**src/rtl/interpolate.sv**
```systemverilog
// Sample-rate interpolator with stb/ack handshakes on both sides.
// Each accepted input sample produces M output samples: the sample repeated
// M times (hold mode) or the sample followed by M-1 zeros (zero-stuff mode).
// The last phase of a sample can accept the next sample in the same cycle,
// so a continuous stream runs at one output per cycle with no bubbles.
module interpolate #(
    parameter int W    = 32,
    parameter int M    = 4,
    parameter bit ZERO = 1'b0
) (
    input  logic         clk,
    input  logic         rst,
    input  logic [W-1:0] s_dat,
    input  logic         s_stb,
    output logic         s_ack,
    output logic [W-1:0] m_dat,
    output logic         m_stb,
    input  logic         m_ack
);

    // Phase counter is at least one bit wide so M=1 still has a legal vector.
    localparam int            PW   = (M > 1) ? $clog2(M) : 1;
    localparam logic [PW-1:0] LAST = PW'(M - 1);

    typedef enum logic {
        IDLE = 1'b0,
        EMIT = 1'b1
    } state_t;

    state_t        state;
    logic [PW-1:0] phase;
    logic [W-1:0]  held;
    logic          last;
    logic          s_xfer;
    logic          m_xfer;

    // m_stb is the decoded state register, so it is glitch-free and registered.
    assign m_stb = (state == EMIT);
    assign last  = (phase == LAST);

    // NOTE: s_ack is combinational from m_ack on the final phase; this is what
    // lets a new sample load in the same cycle the last output leaves, giving
    // full throughput without a bubble. It is never a path from s_dat to m_dat.
    assign s_ack  = !m_stb || (last && m_ack);
    assign s_xfer = s_stb && s_ack;
    assign m_xfer = m_stb && m_ack;

    // Sample load, phase advance and output data generation.
    // NOTE: all state uses non-blocking assignments so every register samples
    // the pre-edge values; blocking here would create order-dependent races.
    always_ff @(posedge clk or negedge rst) begin
        if (!rst) begin
            state <= IDLE;
            phase <= '0;
            held  <= '0;
            m_dat <= '0;
        end else if (s_xfer) begin
            // Idle load, or back-to-back reload on the final phase.
            state <= EMIT;
            phase <= '0;
            held  <= s_dat;
            m_dat <= s_dat;
        end else if (m_xfer) begin
            if (last) begin
                state <= IDLE;
                phase <= '0;
            end else begin
                phase <= phase + PW'(1);
                m_dat <= ZERO ? '0 : held;
            end
        end
    end

endmodule

```
**config.mk**
```make
export PLATFORM = ihp-sg13g2
export DESIGN_NAME = interpolate
export DESIGN_NICKNAME = d
export VERILOG_FILES = /design/src/rtl/interpolate.sv
export SDC_FILE = /design/constraint.sdc
export NUM_CORES = 1
export LEC_CHECK = 0
export ABC_AREA = 0
export BUFFER_PORTS_ARGS = -buffer_cell sg13g2_buf_2
export CAP_MARGIN = 15
export CORE_MARGIN = 20
export CORE_UTILIZATION = 30
export DETAILED_ROUTE_END_ITERATION = 7
export GPL_ROUTABILITY_DRIVEN = 0
export SYNTH_ARGS = -nofsm -noshare
export SYNTH_HDL_FRONTEND = slang
export SYNTH_SLANG_ARGS = --single-unit
```
**constraint.sdc**
```tcl
create_clock -name clk -period 2.11 [get_ports clk]
set_input_delay 0.3165 -clock clk [delete_from_list [all_inputs] [get_ports clk]]
set_output_delay 0.3165 -clock clk [all_outputs]
set_load 0.01 [all_outputs]
```
==> reports/qor.txt, run 1 <==
post-synthesis simple-gate area fraction = 0.993%
Max Cap Violations = 0
Setup crit start = phase[0]
Int Pwr = 3.86 mW
largest family of logic cells by synthesized area = multiplexers
Clk Latency, worst-skew pair = 330 ps
CTS buffer count = 17
max_slew headroom = 82.5%
initial DRC count = 45
worst hold slack = 189 ps
Overflow after GRT = 0
Post-Syn Area = 4750 sq um
Final Slew Violations = 0
core area = 15,200 sq um
CTS max path bufs = 2
f_max = 688 MHz
I/O pin count = 70
Worst path most repeated cell = buf_2
CP Launch Type = flop
estimated wirelength of the detail-placed design = 6120 um
CTS resizes = 0
largest net degree at the start of global routing = 17
Arr. time, crit path = 1660 ps
Root Buffer = buf_4
failing checks = fanout limit
H-tree depth = 4
Sw Share = 19.1%
Hold WC Path Type = in2reg
post-synthesis mux area share = 25.7%
DP Area = 5410 sq um
worst path required time = 2320 ps
worst-path fanout max = 8
chip height = 166 um
commonest non-fill, non-tap cell in the layout = buf_2
Syn Inst Count = 155
Crit. End Element = flop
status = finished with violations
diode count = 0
Site Rows = 32
number of synthesis warnings = 1
Worst path max stage delay = 360 ps
CP cell instances = nand2_1 -> o21ai_1 -> buf_2 -> buf_2 -> mux2_1
Slew @ Worst Pin = 439 ps
Tap Cells = 0
clock share of power = 19.8%
syn nets = 191
xor/xnor share of the synthesized area = 0%
number of antenna-violating nets in the routed design = 0
drt pass-1 iters = 4
most frequent cells in the layout = 73 x buf_2, 67 x dfrbpq_1, 32 x mux2_2, 32 x mux2_1
Post-CTS Setup Inserts = 0
clk sinks = 67
residual DRC count = 0
final net count = 291
Total Power = 4.77 mW
Setup-failing EPs final = 0
cell depth of the worst min-delay path = 3
Finished Cell Area = 5880 sq um
unrepaired setup endpoints after global routing = no
worst reg2reg path depth = 5
#FFs+latches synth = 67
initial antenna violation count = 0
number of global-route vias before repair = 1,679
Starting Density = 31.3%
slowest CP cell = o21ai_1
first-pass GRT wire length = 12,200 um
R2R Path Start = phase[0]
Horiz. Die Dim = 166 um
via/cell ratio = 5.52
global routing usage on Metal2 = 10.6%
peak supply drop = 3740 uV
routed via count = 1,468
Avg WL per Cell = 30.5 um
post-synth cell types = 12
Net Sw Power = 913 uW
Pwr Density = 812 nW/um^2
sequential share of the synthesized area = 69.1%
grt Metal4 use = 0%
Clock Skew = 6.29 ps
area of the die = 27,500 sq um
CTS tree = done
GRT Metal3 Usage = 6.46%
total track usage = 4.14%
Synth Area per Inst = 30.6 sq um
Worst-path clk slew = 30 ps
post-synthesis compound-gate area fraction = 1.64%
max-fanout violation count = 1
Leak = 620 nW
crit path kind = reg2reg
Comb power frac = 22.4%
total negative setup slack = 0 ps
P&R area growth vs syn = 23.7%
Reg power frac = 57.8%
Hold Buf Count CTS = 0
proportion of layout cells with a drive suffix above 1 = 46.2%
Routed WL = 8100 um
hold wc startpoint = s_stb
Hold Fails Final Rpt = 0
final worst-path cycle share = 68.9%
Final Critical Period = 1450 ps
Most Crowded Layer GR = Metal2
I/O Buffers = 69
cells by family after synthesis:
family | count (synthesis)
flip-flops | 67
multiplexers | 64
buffers and inverters | 10
AO/OA/AOI/OAI | 8
AND/OR/NAND/NOR | 6
metrics by stage:
| step | cells | util (%) | setup slack (ps) |
|---|---|---|---|
| global route | 266 | 38.8 | 517 |
| detailed placement | 236 | 35.7 | 540 |
| CTS | 266 | 38.8 | 630 |
| global placement | 236 | 35.7 | 541 |
| finish | 266 | 38.8 | 656 |
| floorplan | 155 | - | 962 |
power groups by stage:
stage / Combinational [mW] / Clock, mW / Sequential [mW]
floorplan: 0.669 / 0 / 2.80
global placement: 1.08 / 0 / 2.78
detailed placement: 1.10 / 0 / 2.78
CTS: 1.10 / 0.976 / 2.77
global route: 1.17 / 1.03 / 2.81
finish: 1.07 / 0.945 / 2.76
layer usage:
| metal | up-vias | wire (um) | part of all wire [%] |
|---|---|---|---|
| Metal1 | 815 | - | - |
| Metal2 | 646 | 4450 | 55 |
| Metal3 | 7 | 3570 | 44 |
| Metal4 | 0 | 83 | 1.0 |
| Metal5 | - | 0 | 0 |
sequential cells by signal, summed over array words and instances (netlist names):
register  flops
held         32
m_dat        32
phase         2
m_stb         1
final timing paths:
path,end,slack [ps]
max,m_dat[24],660
min reg2reg,m_dat[7],310
max in group asynchronous,held[29],1300
max reg2reg,m_dat[24],660
min in group asynchronous,m_dat[17],220
min,m_stb,190
Yosys cell counts:
master / instances / share of area (%)
mux2_1: 32 / 12
inv_1: 3 / 0.34
buf_2: 4 / 0.76
a21oi_1: 4 / 0.76
nor2_1: 1 / 0.15
a21oi_2: 1 / 0.31
mux2_2: 32 / 13
nand2_1: 3 / 0.46
nand3_1: 2 / 0.38
buf_8: 3 / 1.5
o21ai_1: 3 / 0.57
dfrbpq_1: 67 / 69
critical path, delay by kind of cell, from the launching register on:
family                 cells  cell delay [ps]
flip-flops                 1              240
AND/OR/NAND/NOR            1               70
buffers and inverters      2              470
multiplexers               1              190
AO/OA/AOI/OAI              1              360
area by class of cell:
type	instances	area [sq um]
Clock buffer	17	392
Clock inverter	13	70.8
Sequential cell	67	3280
Multi-Input combinational cell	78	1340
Fill cell	924	9280
Timing Repair Buffer	88	771
Inverter	3	16.3
Power figures use the tool's default switching activity.
==> inputs of run 2 (changes only) <==
--- a/config.mk
+++ b/config.mk
@@ -5,7 +5,7 @@
 export SDC_FILE = /design/constraint.sdc
 export NUM_CORES = 1
 export LEC_CHECK = 0
-export ABC_AREA = 0
+export ABC_AREA = 1
 export BUFFER_PORTS_ARGS = -buffer_cell sg13g2_buf_2
 export CAP_MARGIN = 15
 export CORE_MARGIN = 20
==> constraint.sdc (replaced) <==
create_clock -name clk -period 1.3 [get_ports clk]
set_input_delay 0.195 -clock clk [delete_from_list [all_inputs] [get_ports clk]]
set_output_delay 0.195 -clock clk [all_outputs]
set_load 0.01 [all_outputs]
==> reports/qor.txt, run 2 <==
status = finished with violations
failing checks = fanout limit
Final Slew Violations = 0 (unchanged)
Clock Skew = 3.98 ps (-2.31 ps)
worst reg2reg path depth = 7 (+2)
proportion of layout cells with a drive suffix above 1 = 22.5% (-24 points)
CTS buffer count = 17 (unchanged)
routed via count = 2,468 (+68%)
f_max = 850 MHz
leading area contributor after synthesis = dfrbpq_1
number of global-route vias before repair = 2,669 (+59%)
final design utilization = 37.7% (-1.0 points)
Site Rows = 35 (+9.4%)
#FFs+latches synth = 67 (unchanged)
initial DRC count = 82 (+82%)
top cells by area, synth = dfrbpq_1 60%, nand2_1 9.0%, nand4_1 6.4%
estimated wirelength of the detail-placed design = 8800 um (+44%)
Avg WL per Cell = 24.9 um (-18%)
Arr. time, crit path = 980 ps (-680 ps)
Tap Cells = 0 (unchanged)
commonest non-fill, non-tap cell in the layout = buf_2
worst-path fanout max = 5 (-3)
Worst R2R End = m_dat[29]
Synth Area per Inst = 16.6 sq um (-46%)
Horiz. Die Dim = 175 um (+5.5%)
Main synth FF type = dfrbpq_1
Overflow after GRT = 0 (unchanged)
Synth top area share = 60.0% (-9.1 points)
Root Buffer = buf_4
Slew @ Worst Pin = 273 ps (-166 ps)
Reg2Reg Setup Slack = 130 ps (-530 ps)
Post-CTS Setup Inserts = 0 (unchanged)
number of antenna-violating nets in the routed design = 0 (unchanged)
Hold Fails Final Rpt = 0 (unchanged)
drt pass-1 iters = 4 (unchanged)
residual DRC count = 0 (unchanged)
most frequent cells in the layout = 77 x buf_2, 68 x nand2_1, 67 x dfrbpq_1, 50 x inv_1
total track usage = 5.17% (+1.0 points)
initial antenna violation count = 0 (unchanged)
unrepaired setup endpoints after global routing = no
P&R area growth vs syn = 22.8%
final net count = 474 (+63%)
Leak = 723 nW (+17%)
Clk Latency, worst-skew pair = 330 ps (about the same)
CP Launch Type = flop
Routed WL = 11,200 um (+38%)
crit path kind = reg2out
number of synthesis warnings = 1 (unchanged)
Setup-failing EPs final = 0 (unchanged)
max_slew headroom = 89.1% (+6.6 points)
Syn Inst Count = 330 (+110%)
Hold Buf Count CTS = 0 (unchanged)
Final Critical Period = 1180 ps
max-fanout violation count = 1 (unchanged)
Total Power = 7.94 mW (+66%)
Finished Cell Area = 6710 sq um (+14%)
CTS tree = done
CTS resizes = 0 (unchanged)
area of the die = 30,600 sq um (+11%)
final worst-path cycle share = 90.5%
clk sinks = 67 (unchanged)
H-tree depth = 4 (unchanged)
total negative setup slack = 0 ps (unchanged)
sequential share of the synthesized area = 60.0% (-9.1 points)
diode count = 0 (unchanged)
core area = 17,800 sq um (+17%)
first-pass GRT wire length = 17,700 um (+45%)
via/cell ratio = 5.50 (-0.40%)
Largest regs = held: 32 flops, m_dat: 32 flops, phase: 2 flops
Post-Syn Area = 5470 sq um (+15%)
I/O pin count = 70 (unchanged)
peak supply drop = 8800 uV (+140%)
largest net degree at the start of global routing = 17 (unchanged)
Worst-path clk slew = 30 ps (about the same)
chip height = 175 um (+5.5%)
top post-synthesis cells by count = 68 x nand2_1, 67 x dfrbpq_1, 37 x inv_1, 33 x and2_1, 33 x nand3_1
most numerous cell in the Yosys netlist = nand2_1
I/O Buffers = 69 (unchanged)
Crit. End Element = primary output
DP Area = 6250 sq um (+15%)
Max Cap Violations = 0 (unchanged)
Starting Density = 30.7% (-0.60 points)
syn nets = 366 (+92%)
post-synth cell types = 16 (+4)
CTS max path bufs = 2 (unchanged)
worst path required time = 1110 ps (-1210 ps)
Hold WC Path Type = in2async
R2R Path Start = phase[0]
Pwr Density = 1180 nW/um^2 (+46%)
[run 2: cell types whose count changed in the layout (fill, tap and decap cells not counted), sizes merged, moves of 2 or more]
cell	change
nand3	+31
a21oi	-2
nand2b	+32
and2	+33
mux2	-64
buf	+21
nand4	+32
o21ai	-3
inv	+35
nand2	+67
[run 2: worst max-delay path by stage]
| stage | startpoint | endpoint | slack, ps | cells past startpoint |
|---|---|---|---|---|
| 6_report | m_stb | s_ack | 120 | 4 |
| 5_1_grt | m_stb | s_ack | 10 | 4 |
| 4_1_cts | m_stb | s_ack | 80 | 4 |
| 3_5_place_dp | s_stb | m_dat[29] | 130 | 7 |
| 3_3_place_gp | m_ack | m_dat[29] | 160 | 8 |
| 2_1_floorplan | m_stb | m_dat[0] | 410 | 7 |
[run 2: cells by family (layout without fill, tap and decap cells)]
group	after synthesis	after routing	share of synthesized area, %
flip-flops	67	67	60.0
AO/OA/AOI/OAI	4	4	0.796
buffers and inverters	58	177	6.94
AND/OR/NAND/NOR	201	201	32.2
[run 2: critical path: stages, from the launching register on]
cell and delay, ps:
dfrbpq_1 230, nand2_2 100, inv_1 60, a21oi_1 140
buf_2 130
[run 2: power breakdown]
group / switching [mW] / total (mW) / internal, mW
clock network: 0.583 / 1.54 / 0.956
logic: 1.07 / 2.01 / 0.942
registers: 0.242 / 4.39 / 4.15
total: 1.90 / 7.94 / 6.05
[run 2: layout make-up]
type,count,area [sq um]
inverters,38,209
repair buffers,109,953
clock inverters,13,70.8
multi-input cells,205,1810
clock buffers,17,392
flip-flops and latches,67,3280
fillers,1161,11100
[run 2: routing by layer]
layer	wire (um)	vias up	global-route usage, %
Metal4	78	0	0
Metal2	6050	1109	12.8
Metal3	5060	17	8.41
Metal1	-	1342	-
Metal5	0	-	0
[run 2: per-stage QoR]
step / instances / worst slack, ps / hold WS, ps
floorplan: 330 / 411 / 268
global placement: 419 / 160 / 281
detailed placement: 419 / 129 / 285
CTS: 449 / 82.7 / 77.9
global route: 449 / 13.8 / 70.5
finish: 449 / 123 / 91.4
==> inputs of run 3 (changes only) <==
==> constraint.sdc (replaced) <==
create_clock -name clk -period 1.3 [get_ports clk]
set_input_delay 0.26 -clock clk [delete_from_list [all_inputs] [get_ports clk]]
set_output_delay 0.26 -clock clk [all_outputs]
set_load 0.01 [all_outputs]
==> reports/qor.txt, run 3 (synthesis gave the netlist of run 2 again) <==
Hold WC Path Type = in2reg
estimated wirelength of the detail-placed design = 8760 um (-0.40%)
P&R area growth vs syn = 25.1%
Slew @ Worst Pin = 190 ps (-82.7 ps)
Clk Latency, worst-skew pair = 330 ps (about the same)
status = finished with violations
Arr. time, crit path = 940 ps (-40 ps)
f_max = 836 MHz (-1.6%)
crit path kind = reg2out
Root Buffer = buf_4
GRT Metal3 Usage = 8.19% (-0.21 points)
CTS buffer count = 17 (unchanged)
I/O Buffers = 69 (unchanged)
Tap Cells = 0 (unchanged)
grt Metal4 use = 0% (unchanged)
Metal3 wire len = 4990 um (-1.4%)
Setup-failing EPs final = 0 (unchanged)
routed via count = 2,447 (-0.85%)
Comb power frac = 25.8% (+0.5 points)
largest net degree at the start of global routing = 17 (unchanged)
Max Cap Violations = 0 (unchanged)
Final Critical Period = 1200 ps (+19.2 ps)
Hold Fails Final Rpt = 0 (unchanged)
Leak = 716 nW (-1.0%)
Worst R2R End = m_dat[27]
Most Crowded Layer GR = Metal2
worst path required time = 1040 ps (-70 ps)
final net count = 483 (+1.9%)
unrepaired setup endpoints after global routing = no
Crit. End Element = primary output
worst hold slack = 182 ps (+90.8 ps)
Avg WL per Cell = 24.2 um (-2.7%)
max-fanout violation count = 1 (unchanged)
CTS max path bufs = 2 (unchanged)
residual DRC count = 0 (unchanged)
clk sinks = 67 (unchanged)
initial DRC count = 77 (-6.1%)
commonest non-fill, non-tap cell in the layout = buf_2
most frequent cells in the layout = 75 x buf_2, 68 x nand2_1, 67 x dfrbpq_1, 50 x inv_1, 37 x buf_1
Final Slew Violations = 0 (unchanged)
Largest regs = held: 32 flops, m_dat: 32 flops, phase: 2 flops
Routed WL = 11,100 um (-0.75%)
Pwr Density = 1170 nW/um^2 (-1.1%)
CP Launch Type = flop
R2R Path Start = phase[0]
failing checks = fanout limit
Horiz. Die Dim = 175 um (unchanged)
I/O pin count = 70 (unchanged)
clock share of power = 19.4% (about the same)
number of global-route vias before repair = 2,673 (+0.15%)
Setup crit start = m_stb
total negative setup slack = 0 ps (unchanged)
global routing usage on Metal2 = 12.7% (-0.074 points)
worst reg2reg path depth = 7 (unchanged)
Cell Count, Final, Fillers Out = 458 (+2.0%)
Sw Share = 24.0% (+0.15 points)
placed instance count = 427 (+1.9%)
Starting Density = 30.7% (unchanged)
via/cell ratio = 5.34 (-2.8%)
final worst-path cycle share = 92.0% (+1.5 points)
total track usage = 5.09% (-0.077 points)
diode count = 0 (unchanged)
Overflow after GRT = 0 (unchanged)
Metal4 wire length = 107 um (+37%)
chip height = 175 um (unchanged)
core area = 17,800 sq um (unchanged)
CTS tree = done
max_slew headroom = 92.4% (+3.3 points)
end point of the critical path = s_ack
Reg2Reg Setup Slack = 140 ps (about the same)
DRT Metal2 WL = 6010 um (-0.66%)
first-pass GRT wire length = 17,200 um (-2.5%)
Site Rows = 35 (unchanged)
Net Sw Power = 1.92 mW (+1.4%)
Reg power frac = 54.8% (-0.5 points)
Worst-path clk slew = 30 ps (about the same)
Clock Skew = 2.26 ps (-1.72 ps)
proportion of layout cells with a drive suffix above 1 = 22.5% (about the same)
peak supply drop = 22,700 uV (+160%)
area of the die = 30,600 sq um (unchanged)
initial antenna violation count = 0 (unchanged)
drt pass-1 iters = 4 (unchanged)
worst-path fanout max = 5 (unchanged)
H-tree depth = 4 (unchanged)
Int Pwr = 6.08 mW (+0.54%)
number of antenna-violating nets in the routed design = 0 (unchanged)
## run 3: cell types whose count changed in the layout (fill, tap and decap cells not counted)
cell / previous run / this run
buf_1: 29 / 37
buf_8: 16 / 20
buf_2: 77 / 75
a21oi_1: 2 / 1
a21oi_2: 1 / 2
buf_4: 4 / 3
## run 3: cell type report
type                       instances  area (sq um)
clock buffer                      17           392
sequential                        67          3280
clock inverter                    13          70.8
inverter                          38           209
fill                            1167         10900
timing repair buffer             118          1070
multi-input combinational        205          1810
## run 3: power groups by stage
stage	clock network, mW	registers (mW)	logic [mW]
final	1.55	4.39	2.06
after global routing	1.68	4.46	2.33
after CTS	1.59	4.40	2.11
after detailed placement	0	4.42	2.09
after global placement	0	4.40	2.05
after floorplan	0	4.46	1.15
## run 3: worst min-delay path by stage
stage / startpoint / slack (ps) / endpoint / cells past startpoint
5_1_grt: s_stb / 180 / m_stb / 3
3_5_place_dp: m_dat[4] / 280 / m_dat[4] / 2
6_report: s_stb / 180 / m_stb / 3
4_1_cts: s_stb / 170 / m_stb / 3
2_1_floorplan: phase[1] / 270 / phase[1] / 2
3_3_place_gp: m_dat[30] / 280 / m_dat[30] / 2
## run 3: through the flow
step	area, sq um	total power, mW	setup WS [ps]	utilization (%)
floorplan	5470	5.61	386	-
global placement	6360	6.45	156	35.8
detailed placement	6360	6.51	116	35.8
CTS	6840	8.10	85.4	38.4
global route	6840	8.46	13.0	38.4
finish	6840	8.00	104	38.4
## run 3: critical path, cell delays in order (launching register included)
cell and delay (ps):
dfrbpq_1 260, nand2_2 100, inv_1 80, a21oi_2 60
buf_2 110
## run 3: routing by layer
metal   share of wire, %  vias up
Metal5                 0        -
Metal1                 -     1358
Metal3                45       30
Metal2                54     1059
Metal4              0.96        0
## run 3: repair_timing
item | CTS | global route
gates resized for setup | 1 | 0
hold buffers | 0 | 0
hold endpoints to repair | 0 | 0
setup buffers | 1 | 0
setup endpoints to repair | 1 | 0
